This design was run with modified .lib files in place of the original ASAP7 PDK's. Gate delays, capacitances and power were changed (see the excerpt below), so these are not the results of the original ASAP7. The PDK's .lef, .gds and wire RC files are unchanged.

<file path="src/rtl/hazard_ctrl.sv">
// Hazard and data-memory sequencing controller: EX forwarding, load-use stall, branch flush, MEM wait FSM.
// Optional performance counters are built when HAZARD_PERF_CNT_EN is defined.
module hazard_ctrl #(
  parameter int unsigned MEM_TIMEOUT = 255
) (
  input  logic        clk,
  input  logic        reset,
  input  logic [4:0]  Rs1D,
  input  logic [4:0]  Rs2D,
  input  logic [4:0]  Rs1E,
  input  logic [4:0]  Rs2E,
  input  logic [4:0]  RdE,
  input  logic        ResultSrcE0,
  input  logic        PCSrcE,
  input  logic [4:0]  RdM,
  input  logic        RegWriteM,
  input  logic        MemAccessM,
  input  logic [4:0]  RdW,
  input  logic        RegWriteW,
  input  logic        dmem_ready,
  output logic        dmem_req,
  output logic [1:0]  ForwardAE,
  output logic [1:0]  ForwardBE,
  output logic        StallF,
  output logic        StallD,
  output logic        StallE,
  output logic        StallM,
  output logic        FlushD,
  output logic        FlushE,
  output logic        FlushW,
  output logic        mem_err,
  output logic [31:0] stall_cycles,
  output logic [31:0] flush_events
);

  typedef enum logic [1:0] {S_IDLE, S_WAIT, S_ERR} state_t;

  localparam logic [7:0] TIMEOUT_C = 8'(MEM_TIMEOUT);

  state_t     state_q, state_d;
  logic [7:0] cnt_q, cnt_d;
  logic       mem_err_q, mem_err_d;
  logic [7:0] cnt_inc;
  logic       lw_stall;
  logic       mem_stall;

  function automatic logic [1:0] fwd_sel(
    input logic [4:0] rs,
    input logic [4:0] rd_m,
    input logic       wr_m,
    input logic [4:0] rd_w,
    input logic       wr_w
  );
    if (wr_m && (rd_m != 5'd0) && (rd_m == rs))
      return 2'b10;
    else if (wr_w && (rd_w != 5'd0) && (rd_w == rs))
      return 2'b01;
    else
      return 2'b00;
  endfunction

  assign ForwardAE = fwd_sel(Rs1E, RdM, RegWriteM, RdW, RegWriteW);
  assign ForwardBE = fwd_sel(Rs2E, RdM, RegWriteM, RdW, RegWriteW);

  // A taken branch squashes the load in EX anyway, so no load-use stall is needed.
  assign lw_stall = ResultSrcE0 && (RdE != 5'd0) && ((RdE == Rs1D) || (RdE == Rs2D)) && !PCSrcE;

  assign cnt_inc = cnt_q + 8'd1;

  always_comb begin
    dmem_req  = 1'b0;
    mem_stall = 1'b0;
    state_d   = state_q;
    cnt_d     = cnt_q;
    mem_err_d = mem_err_q;
    StallF    = lw_stall;
    StallD    = lw_stall;
    StallE    = 1'b0;
    StallM    = 1'b0;
    FlushD    = PCSrcE;
    FlushE    = lw_stall || PCSrcE;
    FlushW    = 1'b0;

    if (state_q != S_ERR)
      dmem_req = MemAccessM;
    mem_stall = (dmem_req && !dmem_ready) || (state_q == S_ERR);

    case (state_q)
      S_IDLE: begin
        if (mem_stall) begin
          state_d = S_WAIT;
          cnt_d   = 8'd0;
        end
      end
      S_WAIT: begin
        if (dmem_ready) begin
          state_d = S_IDLE;
        end else if (mem_stall) begin
          cnt_d = cnt_inc;
          if (cnt_inc == TIMEOUT_C) begin
            state_d   = S_ERR;
            mem_err_d = 1'b1;
          end
        end else begin
          state_d = S_IDLE;
        end
      end
      S_ERR:   state_d = S_ERR;
      default: state_d = S_IDLE;
    endcase

    // Memory hold wins: a pending branch or load-use is re-evaluated after release.
    if (mem_stall) begin
      StallF = 1'b1;
      StallD = 1'b1;
      StallE = 1'b1;
      StallM = 1'b1;
      FlushW = 1'b1;
      FlushD = 1'b0;
      FlushE = 1'b0;
    end
  end

  always_ff @(posedge clk or posedge reset) begin
    if (reset) begin
      state_q   <= S_IDLE;
      cnt_q     <= 8'd0;
      mem_err_q <= 1'b0;
    end else begin
      state_q   <= state_d;
      cnt_q     <= cnt_d;
      mem_err_q <= mem_err_d;
    end
  end

  assign mem_err = mem_err_q;

`ifdef HAZARD_PERF_CNT_EN
  logic [31:0] stall_cnt_q, stall_cnt_d;
  logic [31:0] flush_cnt_q, flush_cnt_d;

  always_comb begin
    stall_cnt_d = stall_cnt_q;
    flush_cnt_d = flush_cnt_q;
    if (StallF && (stall_cnt_q != 32'hFFFF_FFFF))
      stall_cnt_d = stall_cnt_q + 32'd1;
    if (FlushE && (flush_cnt_q != 32'hFFFF_FFFF))
      flush_cnt_d = flush_cnt_q + 32'd1;
  end

  always_ff @(posedge clk or posedge reset) begin
    if (reset) begin
      stall_cnt_q <= 32'd0;
      flush_cnt_q <= 32'd0;
    end else begin
      stall_cnt_q <= stall_cnt_d;
      flush_cnt_q <= flush_cnt_d;
    end
  end

  assign stall_cycles = stall_cnt_q;
  assign flush_events = flush_cnt_q;
`else
  assign stall_cycles = 32'd0;
  assign flush_events = 32'd0;
`endif

endmodule

</file>
<file path="config.mk">
export PLATFORM = asap7
export DESIGN_NAME = hazard_ctrl
export DESIGN_NICKNAME = d
export VERILOG_FILES = /design/src/rtl/hazard_ctrl.sv
export SDC_FILE = /design/constraint.sdc
export NUM_CORES = 1
export LEC_CHECK = 0
export ABC_AREA = 1
export BUFFER_PORTS_ARGS = -buffer_cell BUFx4_ASAP7_75t_R
export CORE_UTILIZATION = 50
export CORNER = TC
export CTS_CLUSTER_DIAMETER = 40
export DETAILED_ROUTE_END_ITERATION = 10
export PLACE_DENSITY = 0.88
export SLEW_MARGIN = 25
export SYNTH_ARGS = -nofsm -noshare
export SYNTH_HDL_FRONTEND = slang
export SYNTH_SLANG_ARGS = --single-unit
export TC_NLDM_LIB_FILES = /design/modified/asap7sc7p5t_AO_RVT_TT_nldm_211120.lib /design/modified/asap7sc7p5t_INVBUF_RVT_TT_nldm_220122.lib /design/modified/asap7sc7p5t_OA_RVT_TT_nldm_211120.lib /design/modified/asap7sc7p5t_SIMPLE_RVT_TT_nldm_211120.lib /design/modified/asap7sc7p5t_SEQ_RVT_TT_nldm_220123.lib
</file>
<file path="constraint.sdc">
# times in ps, capacitances in fF
create_clock -name clk -period 505 [get_ports clk]
set_clock_uncertainty 20 [all_clocks]
set_input_delay 75.75 -clock clk [delete_from_list [all_inputs] [get_ports clk]]
set_output_delay 75.75 -clock clk [all_outputs]
set_load 0.5 [all_outputs]
</file>
<file path="asap7_excerpts/config.mk">
# Some lines of asap7/config.mk
# The design's config.mk overrides what is set with ?=.
export DONT_USE_CELLS          = *x1p*_ASAP7* *xp*_ASAP7*
export DONT_USE_CELLS          += SDF* ICG*
export PLACE_DENSITY ?= 0.60
export MIN_ROUTING_LAYER       ?= M2
export MIN_CLK_ROUTING_LAYER   ?= M4
export MAX_ROUTING_LAYER       ?= M7
</file>
<file path="asap7_excerpts/tech.lef">
# Some lines of asap7/lef/asap7_tech_1x_201209.lef
LAYER M2
  TYPE ROUTING ;
  DIRECTION HORIZONTAL ;
  WIDTH 0.018 ;
  PITCH 0.045 0.036 ;
END M2
LAYER M3
  TYPE ROUTING ;
  DIRECTION VERTICAL ;
  PITCH 0.036 ;
  WIDTH 0.018 ;
END M3
LAYER M4
  TYPE ROUTING ;
  DIRECTION HORIZONTAL ;
  PITCH 0.048 ;
  WIDTH 0.024 ;
END M4
LAYER M5
  TYPE ROUTING ;
  DIRECTION VERTICAL ;
  PITCH 0.048 ;
  WIDTH 0.024 ;
END M5
LAYER M6
  TYPE ROUTING ;
  DIRECTION HORIZONTAL ;
  PITCH 0.064 ;
  WIDTH 0.032 ;
END M6
LAYER M7
  TYPE ROUTING ;
  DIRECTION VERTICAL ;
  PITCH 0.064 ;
  WIDTH 0.032 ;
  TYPE ROUTING ;
  DIRECTION VERTICAL ;
END M7
# Some lines of asap7/lef/asap7sc7p5t_28_R_1x_220121a.lef
SITE asap7sc7p5t
  CLASS CORE ;
  SIZE 0.054 BY 0.270 ;
END asap7sc7p5t
</file>
<file path="asap7_excerpts/setRC.tcl">
# Some lines of asap7/setRC.tcl
# kohm/um and fF/um, for estimates until the routed wires are extracted.
set_layer_rc -layer M2 -resistance 4.62311E-02 -capacitance 1.84542E-01
set_layer_rc -layer M3 -resistance 3.63251E-02 -capacitance 1.53955E-01
set_layer_rc -layer M4 -resistance 2.03083E-02 -capacitance 1.89434E-01
set_layer_rc -layer M5 -resistance 1.93005E-02 -capacitance 1.71593E-01
set_layer_rc -layer M6 -resistance 1.18619E-02 -capacitance 1.76146E-01
set_layer_rc -layer M7 -resistance 1.25311E-02 -capacitance 1.47030E-01
set_wire_rc -signal -resistance 3.23151E-02 -capacitance 1.73323E-01
set_wire_rc -clock -resistance 5.13971E-02 -capacitance 1.44549E-01
</file>
<file path="asap7_excerpts/modified/cells.lib">
/* Modified .lib (not the original ASAP7 values) */
/* An excerpt, not the whole library; the values are the modified ones that the flow read. Cells:
   for some kinds of gate, the type with the most total area after synthesis (run 1). Some cells of
   the worst setup path after layout (run 1) are included. Some of that path's arcs have their delay
   table, with only the index points near the path's slews and loads. Further tables are examples,
   with their first few index points only. Units and nominal conditions, the same in each file, are
   given once. Everything else is left out. */
/* /design/modified/asap7sc7p5t_AO_RVT_TT_nldm_211120.lib (modified) */
library (asap7sc7p5t_AO_RVT_TT_nldm_211120) {
  delay_model : table_lookup;
  capacitive_load_unit (1,ff);
  leakage_power_unit : "1pW";
  time_unit : "1ps";
  voltage_unit : "1V";
  input_threshold_pct_fall : 50;
  input_threshold_pct_rise : 50;
  nom_voltage : 0.7;
  output_threshold_pct_fall : 50;
  output_threshold_pct_rise : 50;
  slew_lower_threshold_pct_fall : 10;
  slew_lower_threshold_pct_rise : 10;
  slew_upper_threshold_pct_fall : 90;
  slew_upper_threshold_pct_rise : 90;
  lu_table_template (delay_template_7x7_x1) {
    variable_1 : input_net_transition;
    variable_2 : total_output_net_capacitance;
  }
  cell (AOI21x1_ASAP7_75t_R) {
    area : 0.11664;
    leakage_power () {
      value : 109.185;
    }
    pin (Y) {
      direction : output;
      function : "(!A1 * !B) + (!A2 * !B)";
      timing () {
        related_pin : "A1";
        timing_sense : negative_unate;
        timing_type : combinational;
        cell_rise (delay_template_7x7_x1) {
          index_1 ("5, 10");
          index_2 ("0.36, 0.72, 1.44");
          values ( \
            "7.23711, 8.59054, 11.1911", \
            "8.34178, 9.68238, 12.2985" \
          );
        }
      }
    }
    pin (A1) {
      direction : input;
      capacitance : 0.990143;
      rise_capacitance : 0.977959;
      fall_capacitance : 0.990143;
    }
    pin (A2) {
      direction : input;
      capacitance : 0.857327;
      rise_capacitance : 0.857327;
      fall_capacitance : 0.856594;
    }
    pin (B) {
      direction : input;
      capacitance : 1.00959;
      rise_capacitance : 1.00959;
      fall_capacitance : 1.00784;
    }
  }
}
/* /design/modified/asap7sc7p5t_INVBUF_RVT_TT_nldm_220122.lib (modified) */
library (asap7sc7p5t_INVBUF_RVT_TT_nldm_211120) {
  lu_table_template (delay_template_7x7_x1) {
    variable_1 : input_net_transition;
    variable_2 : total_output_net_capacitance;
  }
  power_lut_template (power_template_7x7_x1) {
    variable_1 : input_transition_time;
    variable_2 : total_output_net_capacitance;
  }
  cell (BUFx2_ASAP7_75t_R) {
    area : 0.0729;
    leakage_power () {
      value : 64.1202;
    }
    pin (Y) {
      direction : output;
      function : "A";
      internal_power () {
        related_pin : "A";
        rise_power (power_template_7x7_x1) {
          index_1 ("5, 10");
          index_2 ("1.44, 2.88, 5.76");
          values ( \
            "0.149462, 0.156609, 0.163064", \
            "0.146327, 0.152881, 0.16019" \
          );
        }
      }
    }
    pin (A) {
      direction : input;
      capacitance : 0.582364;
      rise_capacitance : 0.582364;
      fall_capacitance : 0.582311;
    }
  }
  cell (BUFx4_ASAP7_75t_R) {
    area : 0.10206;
    pin (Y) {
      direction : output;
      function : "A";
      timing () {
        related_pin : "A";
        timing_sense : positive_unate;
        timing_type : combinational;
        cell_fall (delay_template_7x7_x1) {
          index_1 ("5, 10");
          index_2 ("2.88, 5.76");
          values ( \
            "17.0523, 19.4225", \
            "18.1312, 20.4875" \
          );
        }
      }
    }
    pin (A) {
      direction : input;
      capacitance : 0.587239;
      rise_capacitance : 0.587239;
      fall_capacitance : 0.587067;
    }
  }
  cell (INVx1_ASAP7_75t_R) {
    area : 0.04374;
    leakage_power () {
      value : 23.0215;
    }
    pin (Y) {
      direction : output;
      function : "!A";
    }
    pin (A) {
      direction : input;
      capacitance : 0.570334;
      rise_capacitance : 0.570334;
      fall_capacitance : 0.570075;
    }
  }
  cell (INVx3_ASAP7_75t_R) {
    area : 0.0729;
    pin (Y) {
      direction : output;
      function : "!A";
      timing () {
        related_pin : "A";
        timing_sense : negative_unate;
        timing_type : combinational;
        cell_fall (delay_template_7x7_x1) {
          index_1 ("40, 80");
          index_2 ("2.88, 5.76");
          values ( \
            "8.85848, 12.194", \
            "11.6661, 16.3058" \
          );
        }
      }
    }
    pin (A) {
      direction : input;
      capacitance : 1.62551;
      rise_capacitance : 1.62448;
      fall_capacitance : 1.62551;
    }
  }
}
/* /design/modified/asap7sc7p5t_OA_RVT_TT_nldm_211120.lib (modified) */
library (asap7sc7p5t_OA_RVT_TT_nldm_211120) {
  lu_table_template (delay_template_7x7_x1) {
    variable_1 : input_net_transition;
    variable_2 : total_output_net_capacitance;
  }
  cell (OAI21x1_ASAP7_75t_R) {
    area : 0.11664;
    leakage_power () {
      value : 98.0595;
    }
    pin (Y) {
      direction : output;
      function : "(!A1 * !A2) + (!B)";
      timing () {
        related_pin : "A1";
        timing_sense : negative_unate;
        timing_type : combinational;
        cell_rise (delay_template_7x7_x1) {
          index_1 ("5, 10, 20");
          index_2 ("0.72, 1.44, 2.88");
          values ( \
            "10.0217, 12.786, 18.2721", \
            "11.4931, 14.2852, 19.8059", \
            "14.5453, 17.4823, 23.0223" \
          );
        }
      }
    }
    pin (A1) {
      direction : input;
      capacitance : 1.10128;
      rise_capacitance : 1.10128;
      fall_capacitance : 1.08608;
    }
    pin (A2) {
      direction : input;
      capacitance : 0.942972;
      rise_capacitance : 0.942972;
      fall_capacitance : 0.942898;
    }
    pin (B) {
      direction : input;
      capacitance : 1.23818;
      rise_capacitance : 1.23606;
      fall_capacitance : 1.23818;
    }
  }
}
/* /design/modified/asap7sc7p5t_SIMPLE_RVT_TT_nldm_211120.lib (modified) */
library (asap7sc7p5t_SIMPLE_RVT_TT_nldm_211120) {
  lu_table_template (delay_template_7x7_x1) {
    variable_1 : input_net_transition;
    variable_2 : total_output_net_capacitance;
  }
  power_lut_template (power_template_7x7_x1) {
    variable_1 : input_transition_time;
    variable_2 : total_output_net_capacitance;
  }
  cell (AND2x2_ASAP7_75t_R) {
    area : 0.08748;
    leakage_power () {
      value : 92.8673;
    }
    pin (Y) {
      direction : output;
      function : "(A * B)";
      timing () {
        related_pin : "B";
        timing_sense : positive_unate;
        timing_type : combinational;
        cell_fall (delay_template_7x7_x1) {
          index_1 ("5, 10");
          index_2 ("2.88, 5.76");
          values ( \
            "19.4498, 24.112", \
            "20.9524, 25.612" \
          );
        }
      }
    }
    pin (A) {
      direction : input;
      capacitance : 0.405994;
      rise_capacitance : 0.405994;
      fall_capacitance : 0.394887;
    }
    pin (B) {
      direction : input;
      capacitance : 0.44211;
      rise_capacitance : 0.441861;
      fall_capacitance : 0.44211;
    }
  }
  cell (NAND2x1_ASAP7_75t_R) {
    area : 0.08748;
    leakage_power () {
      value : 55.6537;
    }
    pin (Y) {
      direction : output;
      function : "(!A) + (!B)";
      internal_power () {
        related_pin : "B";
        rise_power (power_template_7x7_x1) {
          index_1 ("5, 10");
          index_2 ("0.72, 1.44, 2.88");
          values ( \
            "0.112459, 0.116933, 0.120556", \
            "0.108035, 0.11154, 0.115594" \
          );
        }
      }
    }
    pin (A) {
      direction : input;
      capacitance : 0.950576;
      rise_capacitance : 0.950576;
      fall_capacitance : 0.915812;
    }
    pin (B) {
      direction : input;
      capacitance : 0.950718;
      rise_capacitance : 0.949289;
      fall_capacitance : 0.950718;
    }
  }
  cell (NAND2x2_ASAP7_75t_R) {
    area : 0.1458;
    pin (Y) {
      direction : output;
      function : "(!A) + (!B)";
      timing () {
        related_pin : "B";
        timing_sense : negative_unate;
        timing_type : combinational;
        cell_fall (delay_template_7x7_x1) {
          index_1 ("10, 20, 40");
          index_2 ("1.44, 2.88");
          values ( \
            "4.47128, 5.65337", \
            "5.59802, 7.16828", \
            "7.04257, 9.2158" \
          );
        }
      }
    }
    pin (A) {
      direction : input;
      capacitance : 1.84517;
      rise_capacitance : 1.84517;
      fall_capacitance : 1.77364;
    }
    pin (B) {
      direction : input;
      capacitance : 1.95794;
      rise_capacitance : 1.95661;
      fall_capacitance : 1.95794;
    }
  }
  cell (NAND3x1_ASAP7_75t_R) {
    area : 0.16038;
    pin (Y) {
      direction : output;
      function : "(!A) + (!B) + (!C)";
      timing () {
        related_pin : "B";
        timing_sense : negative_unate;
        timing_type : combinational;
        cell_rise (delay_template_7x7_x1) {
          index_1 ("10, 20");
          index_2 ("0.72, 1.44, 2.88, 5.76");
          values ( \
            "7.53419, 9.17606, 12.3577, 18.5998", \
            "9.47225, 11.1224, 14.2858, 20.5185" \
          );
        }
      }
    }
    pin (A) {
      direction : input;
      capacitance : 1.24184;
      rise_capacitance : 1.24079;
      fall_capacitance : 1.24184;
    }
    pin (B) {
      direction : input;
      capacitance : 1.20992;
      rise_capacitance : 1.20992;
      fall_capacitance : 1.15888;
    }
    pin (C) {
      direction : input;
      capacitance : 1.15968;
      rise_capacitance : 1.15968;
      fall_capacitance : 1.10383;
    }
  }
  cell (NOR2x1_ASAP7_75t_R) {
    area : 0.08748;
    leakage_power () {
      value : 51.6996;
    }
    pin (Y) {
      direction : output;
      function : "(!A * !B)";
      timing () {
        related_pin : "A";
        timing_sense : negative_unate;
        timing_type : combinational;
        cell_rise (delay_template_7x7_x1) {
          index_1 ("5, 10, 20");
          index_2 ("0.72, 1.44");
          values ( \
            "5.50771, 7.17269", \
            "6.40001, 8.07812", \
            "7.81672, 9.68403" \
          );
        }
      }
    }
    pin (A) {
      direction : input;
      capacitance : 1.0314;
      rise_capacitance : 0.992655;
      fall_capacitance : 1.0314;
    }
    pin (B) {
      direction : input;
      capacitance : 1.0477;
      rise_capacitance : 1.0477;
      fall_capacitance : 1.04515;
    }
  }
  cell (OR2x6_ASAP7_75t_R) {
    area : 0.17496;
    leakage_power () {
      value : 210.526;
    }
    pin (Y) {
      direction : output;
      function : "(A) + (B)";
      timing () {
        related_pin : "B";
        timing_sense : positive_unate;
        timing_type : combinational;
        cell_fall (delay_template_7x7_x1) {
          index_1 ("5, 10, 20, 40");
          index_2 ("2.88, 5.76");
          values ( \
            "20.3194, 22.5657", \
            "21.419, 23.6652", \
            "23.4904, 25.7361", \
            "27.3818, 29.6372" \
          );
        }
      }
    }
    pin (A) {
      direction : input;
      capacitance : 1.14894;
      rise_capacitance : 1.14894;
      fall_capacitance : 1.14824;
    }
    pin (B) {
      direction : input;
      capacitance : 1.1333;
      rise_capacitance : 1.10829;
      fall_capacitance : 1.1333;
    }
  }
  cell (TIEHIx1_ASAP7_75t_R) {
    area : 0.04374;
    leakage_power () {
      value : 0.47349;
    }
    pin (H) {
      direction : output;
      function : "1";
    }
  }
  cell (XNOR2x2_ASAP7_75t_R) {
    area : 0.16038;
    leakage_power () {
      value : 120.634;
    }
    pin (Y) {
      direction : output;
      function : "(A * B) + (!A * !B)";
      timing () {
        related_pin : "A";
        timing_sense : positive_unate;
        timing_type : combinational;
        when : "B";
        cell_rise (delay_template_7x7_x1) {
          index_1 ("5, 10, 20");
          index_2 ("1.44, 2.88, 5.76");
          values ( \
            "22.1207, 25.8538, 32.2649", \
            "23.287, 27.0197, 33.432", \
            "25.5579, 29.2783, 35.6667" \
          );
        }
      }
    }
    pin (A) {
      direction : input;
      capacitance : 1.14773;
      rise_capacitance : 1.1427;
      fall_capacitance : 1.14773;
    }
    pin (B) {
      direction : input;
      capacitance : 1.10961;
      rise_capacitance : 1.10961;
      fall_capacitance : 0.986209;
    }
  }
}
/* /design/modified/asap7sc7p5t_SEQ_RVT_TT_nldm_220123.lib (modified) */
library (asap7sc7p5t_SEQ_RVT_TT_nldm_220123) {
  lu_table_template (delay_template_7x7) {
    variable_1 : input_net_transition;
    variable_2 : total_output_net_capacitance;
  }
  power_lut_template (passive_power_template_7x1) {
    variable_1 : input_transition_time;
  }
  cell (DFFASRHQNx1_ASAP7_75t_R) {
    area : 0.37908;
    leakage_power () {
      value : 216.416;
    }
    pin (QN) {
      direction : output;
      function : "IQN";
      timing () {
        related_pin : "CLK";
        timing_sense : non_unate;
        timing_type : rising_edge;
        cell_rise (delay_template_7x7) {
          index_1 ("5, 10, 20");
          index_2 ("2.88, 5.76, 11.52");
          values ( \
            "53.9513, 65.6602, 85.8112", \
            "55.3862, 67.0959, 87.2471", \
            "58.1779, 69.8835, 90.0517" \
          );
        }
      }
    }
    pin (CLK) {
      direction : input;
      capacitance : 0.398093;
      rise_capacitance : 0.398093;
      fall_capacitance : 0.396543;
      internal_power () {
        when : "(!D * !RESETN * !SETN * !QN)";
        rise_power (passive_power_template_7x1) {
          index_1 ("5, 10");
          values ( \
            "0.168219, 0.166388" \
          );
        }
      }
    }
    pin (D) {
      direction : input;
      capacitance : 0.483044;
      rise_capacitance : 0.483044;
      fall_capacitance : 0.480529;
    }
    pin (RESETN) {
      direction : input;
      capacitance : 0.636219;
      rise_capacitance : 0.636219;
      fall_capacitance : 0.634099;
    }
    pin (SETN) {
      direction : input;
      capacitance : 0.928327;
      rise_capacitance : 0.926426;
      fall_capacitance : 0.928327;
    }
    ff (IQN,IQNN) {
      clear : "!SETN";
      clocked_on : "CLK";
      next_state : "!D";
      preset : "!RESETN";
    }
  }
}
</file>
# results with the modified .lib
# --- Use of the excerpt's cells after synthesis (run 1) ---
synth_cells_by_type:
  columns: ["cell", "count", "total_area_um2"]
  rows:
  - ["BUFx2", 67, 4.884]
  - ["DFFASRHQNx1", 11, 4.170]
  - ["NAND2x1", 38, 3.324]
  - ["XNOR2x2", 17, 2.726]
  - ["NAND3x1", 14, 2.245]
  - ["NOR2x1", 22, 1.925]
  - ["INVx1", 24, 1.050]
  - ["NAND2x2", 6, 0.875]
  - ["AOI21x1", 4, 0.467]
  - ["OAI21x1", 3, 0.350]
  - ["AND2x2", 3, 0.262]
  - ["OR2x6", 1, 0.175]
  - ["INVx3", 1, 0.073]
  - ["TIEHIx1", 1, 0.044]
  - ["other types (10)", 33, 4.170]
  - ["total", 245, 26.740]

# --- Worst setup path after layout (run 1), arc by arc ---
# With extracted wires. A load is pins plus wire; the timer also models wire resistance, so a delay can differ from the table's value at that load.
layout_path_start:
  path_kind: "reg2out"
  launch_clock_arrival_ps: 25.3
layout_path_arcs:
  columns: ["cell", "pins", "edges", "input_wire_delay_ps", "input_slew_ps", "load_cap_fF", "arc_delay_ps", "t_out_ps"]
  rows:
  - ["DFFASRHQNx1", "CLK -> QN", "rise -> rise", 0.0, 13.0, 4.83, 63.8, 89.0]
  - ["INVx3", "A -> Y", "rise -> fall", 0.6, 48.4, 3.44, 10.1, 99.7]
  - ["OR2x6", "B -> Y", "fall -> fall", 0.2, 11.7, 2.91, 21.7, 121.6]
  - ["AND2x2", "B -> Y", "fall -> fall", 0.2, 9.2, 2.89, 20.6, 142.5]
  - ["NAND3x1", "B -> Y", "fall -> rise", 0.2, 13.1, 2.08, 11.1, 153.8]
  - ["NAND2x2", "B -> Y", "rise -> fall", 0.2, 16.9, 0.60, 4.4, 158.4]
  - ["BUFx4", "A -> Y", "fall -> fall", 0.0, 4.6, 0.64, 15.1, 173.5]
layout_path_end:
  t_arrival_ps: 173.6
  t_required_ps: 409.2
  setup_slack_ps: 235.7

# results with the modified .lib
==> impl_metrics.tcl, run 1 <==
set metrics [dict create \
    status "complete, no violations" \
    yosysWarnings 1 \
    drt_pass1_iterations 2 \
    nets 353 \
    root_buffer "BUFx2" \
    fin_crit_sh_pct 53.3 \
    io_buffers 55 \
    postCtsResizedCells 0 \
    place_congestion 0.555 \
    synthDistinctLibCells 24 \
    async_reset_ff_share_pct 100 \
    crit_path_end_kind "output port" \
    syn_inst 245 \
    grt_pass1_vias 1826 \
    synth-xor-area-share_pct 13.2 \
    ant_nets 0 \
    die_y_um 9.31 \
    syn_avg_cell_area_um2 0.109 \
    insertion_delay_ps 25 \
    wl_per_cell_um 1.27 \
    synth_most_common_cell "BUFx2" \
    overflow 0 \
    critPathKind "flop to output port" \
    vias_per_cell 4.86 \
    slew_violations 0 \
    worstMarginPinSlew_ps 54.7 \
    start_util_pct 52.6 \
    fmax_mhz 3710 \
    cts_setup_buffers 0 \
    first_iter_violations 19 \
    ir_worst_vdd_mv 0.505 \
    synthToLayoutAreaGrowth_pct 21.0 \
    rsz0062_at_grt "no" \
    top_usage_layer "M2" \
    grt_pass1_wl_um 737 \
    numCtsBuffers 3 \
    grt_util_m2_pct 12.1 \
    rows 26 \
    grt.total_usage_pct 6.45 \
    drive_above_1_share_pct 33.7 \
    ys_seq_area_share_pct 15.6 \
    wl_um 459 \
    relSlewSlack_pct 82.9 \
    report.final.setup_viol 0 \
    synth_top_cell_by_area "BUFx2" \
    die_area_um2 86.7 \
    die_x_um 9.31 \
    critPathMaxFanout 4 \
    cts_tree "done" \
    core_um2 50.8 \
    drv_cap 0 \
    dp_hpwl_um 438 \
    power_density_nw_per_um2 1720 \
    synth_adder_area_share_pct 0 \
    hold_buffers 0 \
    finalSetupTns_ps 0 \
    cts_num_sinks 11 \
    synthesis.area_um2 26.7 \
    grtUsagem4_pct 4.17 \
    fin_crit_ps 269 \
    cp.arrival_ps 174 \
    m3_usage_pct 11.9 \
    synthFlopType "DFFASRHQNx1" \
    cellLeakagePower_nw 14.4 \
    yosys.area_share.simple_pct 42.2 \
    cts_buffer_depth 2 \
    grt_max_degree 12 \
    synthTopCellsByCount "67 x BUFx2, 38 x NAND2x1, 24 x INVx1" \
    synth_seq_cells 11 \
    hold_slack_ps 21.8 \
    drc 0 \
    synth_top_cells_by_area "BUFx2 18%, DFFASRHQNx1 16%, NAND2x1 12%" \
    clk_pin_slew_ps 13 \
    finalHoldViolCount 0 \
    hp-class "flop to flop" \
    synth_top_area_share_pct 18.3 \
    start_kind "flop" \
    io_pins 120 \
    synth_comb_area_leader "simple AND/OR/NAND/NOR gates" \
    via_count 1755 \
    h-tree-depth 1 \
    antenna_cells 0 \
    reg2reg_slack_ps 341 \
    synth_compound_area_share_pct 4.80 \
    required_ps 409 \
]
report_power, final:
part | leakage [nW] | total [mW] | switching (mW) | internal, mW
Clock | 0.108 | 0.0136 | 0.00797 | 0.00562
Combinational | 12.8 | 0.0300 | 0.0159 | 0.0141
Sequential | 1.51 | 0.0121 | 0 | 0.0121
worst paths after layout:
check / cells after the start / from / to
worst max register to register: 6 / cnt_q[4] / mem_err
worst min-delay path: 1 / mem_err / mem_err
max in group asynchronous: 2 / reset / cnt_q[5]
worst max-delay path: 6 / state_q[0] / FlushE
min in group asynchronous: 2 / reset / state_q[1]
worst min register to register: 1 / mem_err / mem_err
cells by family after synthesis:
logic type,after synthesis
AO/OA/AOI/OAI,12
XOR/XNOR,22
buffers and inverters,98
flip-flops,11
other,2
AND/OR/NAND/NOR,100
metal layers:
layer	wire (µm)	part of all wire, %
M6	0	0
M2	145	32
M3	198	43
M7	0	0
M5	37	8.1
M4	77	17
sequential cells by signal (all words and copies together) (netlist names):
register,flops
mem_err,1
cnt_q,8
state_q,2
area by class of cell:
class | instances | area, µm²
fill | 263 | 18.4
multi-input combinational | 134 | 16.1
timing repair buffer | 55 | 5.61
sequential | 11 | 4.17
tie | 75 | 3.28
tap | 52 | 1.52
inverter | 30 | 1.41
clock buffer | 3 | 0.219
clock inverter | 1 | 0.0437
layout by cell type, fill, tap and decap left out:
cell / synthesis / final
AND2x2: 3 / 3
AND3x1: 2 / 2
AO21x1: 3 / 3
AOI21x1: 4 / 4
BUFx2: 67 / 3
BUFx4: 0 / 55
DFFASRHQNx1: 11 / 11
INVx1: 24 / 25
INVx2: 5 / 5
INVx3: 1 / 1
NAND2x1: 38 / 38
NAND2x2: 6 / 6
NAND3x1: 14 / 14
NAND3x2: 1 / 1
NOR2x1: 22 / 22
NOR2x2: 5 / 5
NOR3x1: 8 / 8
OA21x2: 2 / 2
OAI21x1: 3 / 3
OR2x6: 1 / 1
TIEHIx1: 1 / 11
TIELOx1: 1 / 64
XNOR2x2: 17 / 17
XOR2x2: 5 / 5
worst max-delay path: stages (launching register included):
cell         delay, ps
DFFASRHQNx1         64
INVx3               10
OR2x6               22
AND2x2              21
NAND3x1             11
NAND2x2              4
BUFx4               15
stage by stage:
step	power (mW)	setup slack [ps]	util (%)	cell area, µm²	cells
final	0.0557	236	63.7	32.4	361
after CTS	0.0558	235	63.7	32.4	361
after detailed placement	0.0420	237	63.2	32.1	357
after global placement	0.0417	239	63.2	32.1	357
after global routing	0.0587	231	63.7	32.4	361
after floorplan	0.0368	264	-	29.9	318
Power figures use the tool's default switching activity.
==> inputs of run 2 (changes only) <==
ABC_AREA = 0   (was 1)
CORE_UTILIZATION = 43   (was 50)
PLACE_DENSITY = 0.82   (was 0.88)
clock period = 250 ps   (was 505 ps; I/O delays follow)
# results with the modified .lib
==> impl_metrics.tcl, run 2 <==
set metrics [dict create \
    cts_setup_buffers 0 \
    mostFrequentLayoutCells "64 x TIELOx1, 55 x BUFx4, 20 x XNOR2x2" \
    cellLeakagePower_nw 11.5 \
    place_congestion 0.514 \
    synth_comb_area_leader "buffers and inverters" \
    yosys.area_share.simple_pct 20.0 \
    drv_cap 0 \
    critPathBufInv 3 \
    cp_top_family "flip-flops" \
    largest_reg_flops 8 \
    drt_pass1_iterations 2 \
    ir_worst_vdd_mv 1.28 \
    die_y_um 9.04 \
    synthDistinctLibCells 29 \
    cts_buffer_depth 2 \
    die_area_um2 81.7 \
    grt.total_usage_pct 6.57 \
    io_buffers 55 \
    clk_pin_slew_ps 14 \
    h-tree-depth 1 \
    n_fill_cell 249 \
    cp_common_cell "INVx1" \
    numCtsBuffers 3 \
    root_buffer "BUFx2" \
    synth_seq_cells 11 \
    yosysWarnings 1 \
    rows 25 \
    fin_crit_ps 230 \
    wl_um 440 \
    drive_above_1_share_pct 40.6 \
    finalSetupTns_ps 0 \
    ys_seq_area_share_pct 19.6 \
    drc 0 \
    synthesis.area_um2 21.3 \
    slowest_stage "DFFASRHQNx1" \
    grt_pass1_wl_um 681 \
    synthFlopType "DFFASRHQNx1" \
    overflow 0 \
    start_kind "flop" \
    io_pins 120 \
    status "complete, no violations" \
    syn_inst 188 \
    synth_adder_area_share_pct 0 \
    nets 295 \
    placed_area_um2 26.5 \
    cp.arrival_ps 172 \
    critPathMaxStageDelay_ps 49 \
    wl_per_cell_um 1.46 \
    synthTopCellsByCount "69 x BUFx2, 20 x XNOR2x2, 13 x INVx1" \
    worstMarginPinSlew_ps 56.0 \
    setup_slack_ps 20.1 \
    fmax_mhz 4350 \
    relSlewSlack_pct 82.5 \
    slew_violations 0 \
    synth_top_area_share_pct 23.6 \
    required_ps 193 \
    grt_pass1_vias 1593 \
    synth_compound_area_share_pct 9.30 \
    crit_path_end_kind "output port" \
    post-place-ws_ps 33.4 \
    start_util_pct 45.3 \
    vias_per_cell 5.13 \
    design_area_um2 26.8 \
    ant_nets 0 \
    rsz0062_at_grt "no" \
    async_reset_ff_share_pct 100 \
    grt_max_degree 12 \
    critPathKind "flop to output port" \
    via_count 1545 \
    synthToLayoutAreaGrowth_pct 25.6 \
    largest-register "cnt_q" \
    final_common_cell "TIELOx1" \
    dp_hpwl_um 407 \
    first_iter_violations 19 \
    postCtsResizedCells 0 \
    hold_slack_ps 2.45 \
    synth_top_cells_by_area "BUFx2 24%, DFFASRHQNx1 20%, XNOR2x2 15%" \
    synth-xor-area-share_pct 23.4 \
    hold_buffers 0 \
    crit_chain "INVx1 -> NAND2x1 -> OA21x2 -> INVx1 -> NOR2x1 -> AO22x1 -> BUFx4" \
    fin_crit_sh_pct 91.9 \
    critPathMaxFanout 5 \
    die_x_um 9.04 \
    antenna_cells 0 \
    insertion_delay_ps 25 \
    synth_most_common_cell "BUFx2" \
    finalHoldViolCount 0 \
    power_mw 0.105 \
    cts_tree "done" \
    hp-class "input port to async pin" \
    power_density_nw_per_um2 3930 \
    synth_top_cell_by_area "BUFx2" \
    syn_avg_cell_area_um2 0.113 \
    cts_num_sinks 11 \
    core_um2 47.0 \
    report.final.setup_viol 0 \
]
-- run 2: changes by cell type in the layout (fill, tap and decap cells not counted), moves of 5 or more --
cell,previous run,this run
INVx1,25,13
OR5x1,0,6
NOR3x1,8,0
NOR2x1,22,4
NAND2x1,38,9
OR4x1,0,5
NOR2x2,5,0
XOR2x2,5,10
AND4x1,0,5
NAND2x2,6,0
NAND3x1,14,0
-- run 2: cell families after synthesis --
kind of cell / after synthesis
other cells: 2
buf+inv: 84
xor+xnor: 31
compound gates: 18
flops: 11
simple gates: 42
-- run 2: layout make-up --
type / instances / area, µm² / area share [%]
Sequential cell: 11 / 4.17 / 15.6
Inverter: 13 / 0.569 / 2.12
Clock buffer: 3 / 0.219 / 0.817
Tie cell: 75 / 3.28 / 12.3
Tap cell: 50 / 1.46 / 5.45
Timing Repair Buffer: 57 / 5.79 / 21.6
Multi-Input combinational cell: 91 / 11.2 / 41.9
Clock inverter: 1 / 0.0583 / 0.218
-- run 2: where the power goes --
part / total (mW) / switching (mW) / internal [mW]
clock network: 0.0283 / 0.0167 / 0.0116
logic: 0.0503 / 0.0215 / 0.0288
registers: 0.0265 / 0.00157 / 0.0250
-- run 2: final timing paths --
path	from	endpoint	slack, ps	depth (start not counted)
worst min-delay path	reset	cnt_q[4]	2	2
max in group asynchronous	reset	cnt_q[7]	194	2
worst max register to register	cnt_q[1]	cnt_q[7]	33	4
worst max-delay path	state_q[1]	FlushE	20	7
min in group clk	mem_err	mem_err	21	1
worst min register to register	mem_err	mem_err	21	1
-- run 2: through the flow --
stage | utilization [%] | cells
after floorplan | - | 261
after global placement | 56.3 | 297
after detailed placement | 56.3 | 297
after CTS | 56.9 | 301
after global routing | 56.9 | 301
final | 56.9 | 301
-- run 2: worst reg2reg max path, stage delays in order, from the launching register on --
cell         delay [ps]
DFFASRHQNx1          65
OR5x1                50
NOR2x1               14
AND5x2               36
AO221x1              17
-- run 2: per-layer routing --
metal	vias to the layer above	GRT usage, %	wire length, µm
M1	603	-	-
M2	734	11.7	126
M3	153	11.1	169
M4	55	5.21	90
M5	0	4.96	53
M6	0	0	0
M7	-	0	0
==> inputs of run 3 (changes only) <==
CORE_UTILIZATION = 44   (was 43)
CTS_BUF_LIST = BUFx8_ASAP7_75t_R   (was unset)
PLACE_DENSITY = 0.84   (was 0.82)
# results with the modified .lib
==> impl_metrics.tcl, run 3 (synthesized netlist as in run 2, its figures left out) <==
set metrics [dict create \
    status "complete, no violations" \
    crit_path_end_kind "output port" \
    cts_setup_buffers 0 \
    drc 0 \
    design_area_um2 27.0 \
    clk_pin_slew_ps 7 \
    start_util_pct 45.7 \
    n_fill_cell 262 \
    io_buffers 55 \
    power.share.combinational_pct 38.7 \
    slowest_stage "DFFASRHQNx1" \
    io_pins 120 \
    drv_cap 0 \
    final_common_cell "TIELOx1" \
    internal_power_mw 0.0896 \
    cellLeakagePower_nw 11.6 \
    slew_violations 0 \
    rsz0062_at_grt "no" \
    dp_hpwl_um 389 \
    cp.arrival_ps 173 \
    worstMarginPinSlew_ps 56.1 \
    m4_length_um 89 \
    start_kind "flop" \
    h-tree-depth 1 \
    drt_pass1_iterations 2 \
    cp_top_family "flip-flops" \
    hold_buffers 0 \
    power_density_nw_per_um2 4820 \
    hp-class "input port to async pin" \
    critPathKind "flop to output port" \
    hold_slack_ps 3.31 \
    p_sw_share_pct 31.0 \
    power.switching_mw 0.0402 \
    placed_area_um2 26.4 \
    die_x_um 8.96 \
    required_ps 193 \
    wl_um 434 \
    grt_pass1_wl_um 661 \
    fmax_mhz 4350 \
    drive_above_1_share_pct 40.0 \
    cts_num_sinks 11 \
    finalHoldViolCount 0 \
    ant_nets 0 \
    die_area_um2 80.3 \
    critPathMaxStageDelay_ps 47 \
    place_congestion 0.510 \
    insertion_delay_ps 27 \
    critPathMaxFanout 5 \
    wl_m2_um 131 \
    root_buffer "BUFx8" \
    report.final.setup_viol 0 \
    finalSetupTns_ps 0 \
    power_mw 0.130 \
    core_um2 46.7 \
    synthToLayoutAreaGrowth_pct 26.5 \
    m3_length_um 155 \
    first_iter_violations 32 \
    nets 294 \
    grt_pass1_vias 1592 \
    grt_max_degree 12 \
    overflow 0 \
    largest_reg_flops 8 \
    critPathBufInv 3 \
    via_count 1561 \
    fin_crit_ps 230 \
    ir_worst_vdd_mv 1.40 \
    final_core_util_pct 57.8 \
    cts_buffer_depth 2 \
    numCtsBuffers 3 \
    mostFrequentLayoutCells "64 x TIELOx1, 55 x BUFx4, 20 x XNOR2x2" \
    relSlewSlack_pct 82.5 \
    wl_per_cell_um 1.45 \
    crit_chain "INVx1 -> NAND2x1 -> OA21x2 -> INVx1 -> NOR2x1 -> AO22x1 -> BUFx4" \
    largest-register "cnt_q" \
    clkPwrFrac_pct 40.8 \
    fin_crit_sh_pct 92.0 \
    grt.total_usage_pct 6.49 \
    die_y_um 8.96 \
    p_seq_share_pct 20.6 \
    cts_tree "done" \
    postCtsResizedCells 0 \
    cp_common_cell "INVx1" \
    antenna_cells 0 \
    rows 25 \
    vias_per_cell 5.20 \
]
## run 3: cell types whose count changed in the layout (fill, tap and decap cells not counted)
cell   before  now
BUFx8       0    3
BUFx2       3    0
BUFx3       2    1
INVx2       1    0
INVx1      13   14
## run 3: stage by stage
step           worst slack, ps  cells
6_report                  19.9    300
5_1_grt                   13.4    300
3_3_place_gp              34.6    296
4_1_cts                   19.2    300
2_1_floorplan             33.2    261
3_5_place_dp              34.1    296
## run 3: final cells by class
cell class	instances	area [µm²]	area share, %
Timing Repair Buffer	56	5.70	21.1
Sequential cell	11	4.17	15.5
Clock buffer	3	0.525	1.95
Tap cell	50	1.46	5.41
Inverter	13	0.569	2.11
Tie cell	75	3.28	12.2
Clock inverter	1	0.0437	0.162
Multi-Input combinational cell	91	11.2	41.6
## run 3: worst paths after layout
path                            startpoint  slack (ps)  endpoint  depth (start not counted)
worst min-delay path                 reset           3   mem_err                          2
max in group asynchronous            reset         196  cnt_q[3]                          2
worst max-delay path            state_q[1]          20    FlushE                          7
worst min register to register     mem_err          21   mem_err                          1
min in group clk                   mem_err          21   mem_err                          1
worst max register to register    cnt_q[1]          35  cnt_q[5]                          4
## run 3: power by group through the flow
stage | clock [mW] | combinational [mW] | sequential (mW)
after CTS | 0.0539 | 0.0494 | 0.0267
after detailed placement | 0 | 0.0492 | 0.0270
after global placement | 0 | 0.0490 | 0.0270
after floorplan | 0 | 0.0399 | 0.0268
after global routing | 0.0562 | 0.0534 | 0.0268
final | 0.0529 | 0.0502 | 0.0267
## run 3: per-layer routing
metal  GRT usage [%]  part of all wire [%]
M2              12.1                    30
M6                 0                     0
M5              5.99                    13
M4              5.19                    21
M3              9.69                    36
M7                 0                     0
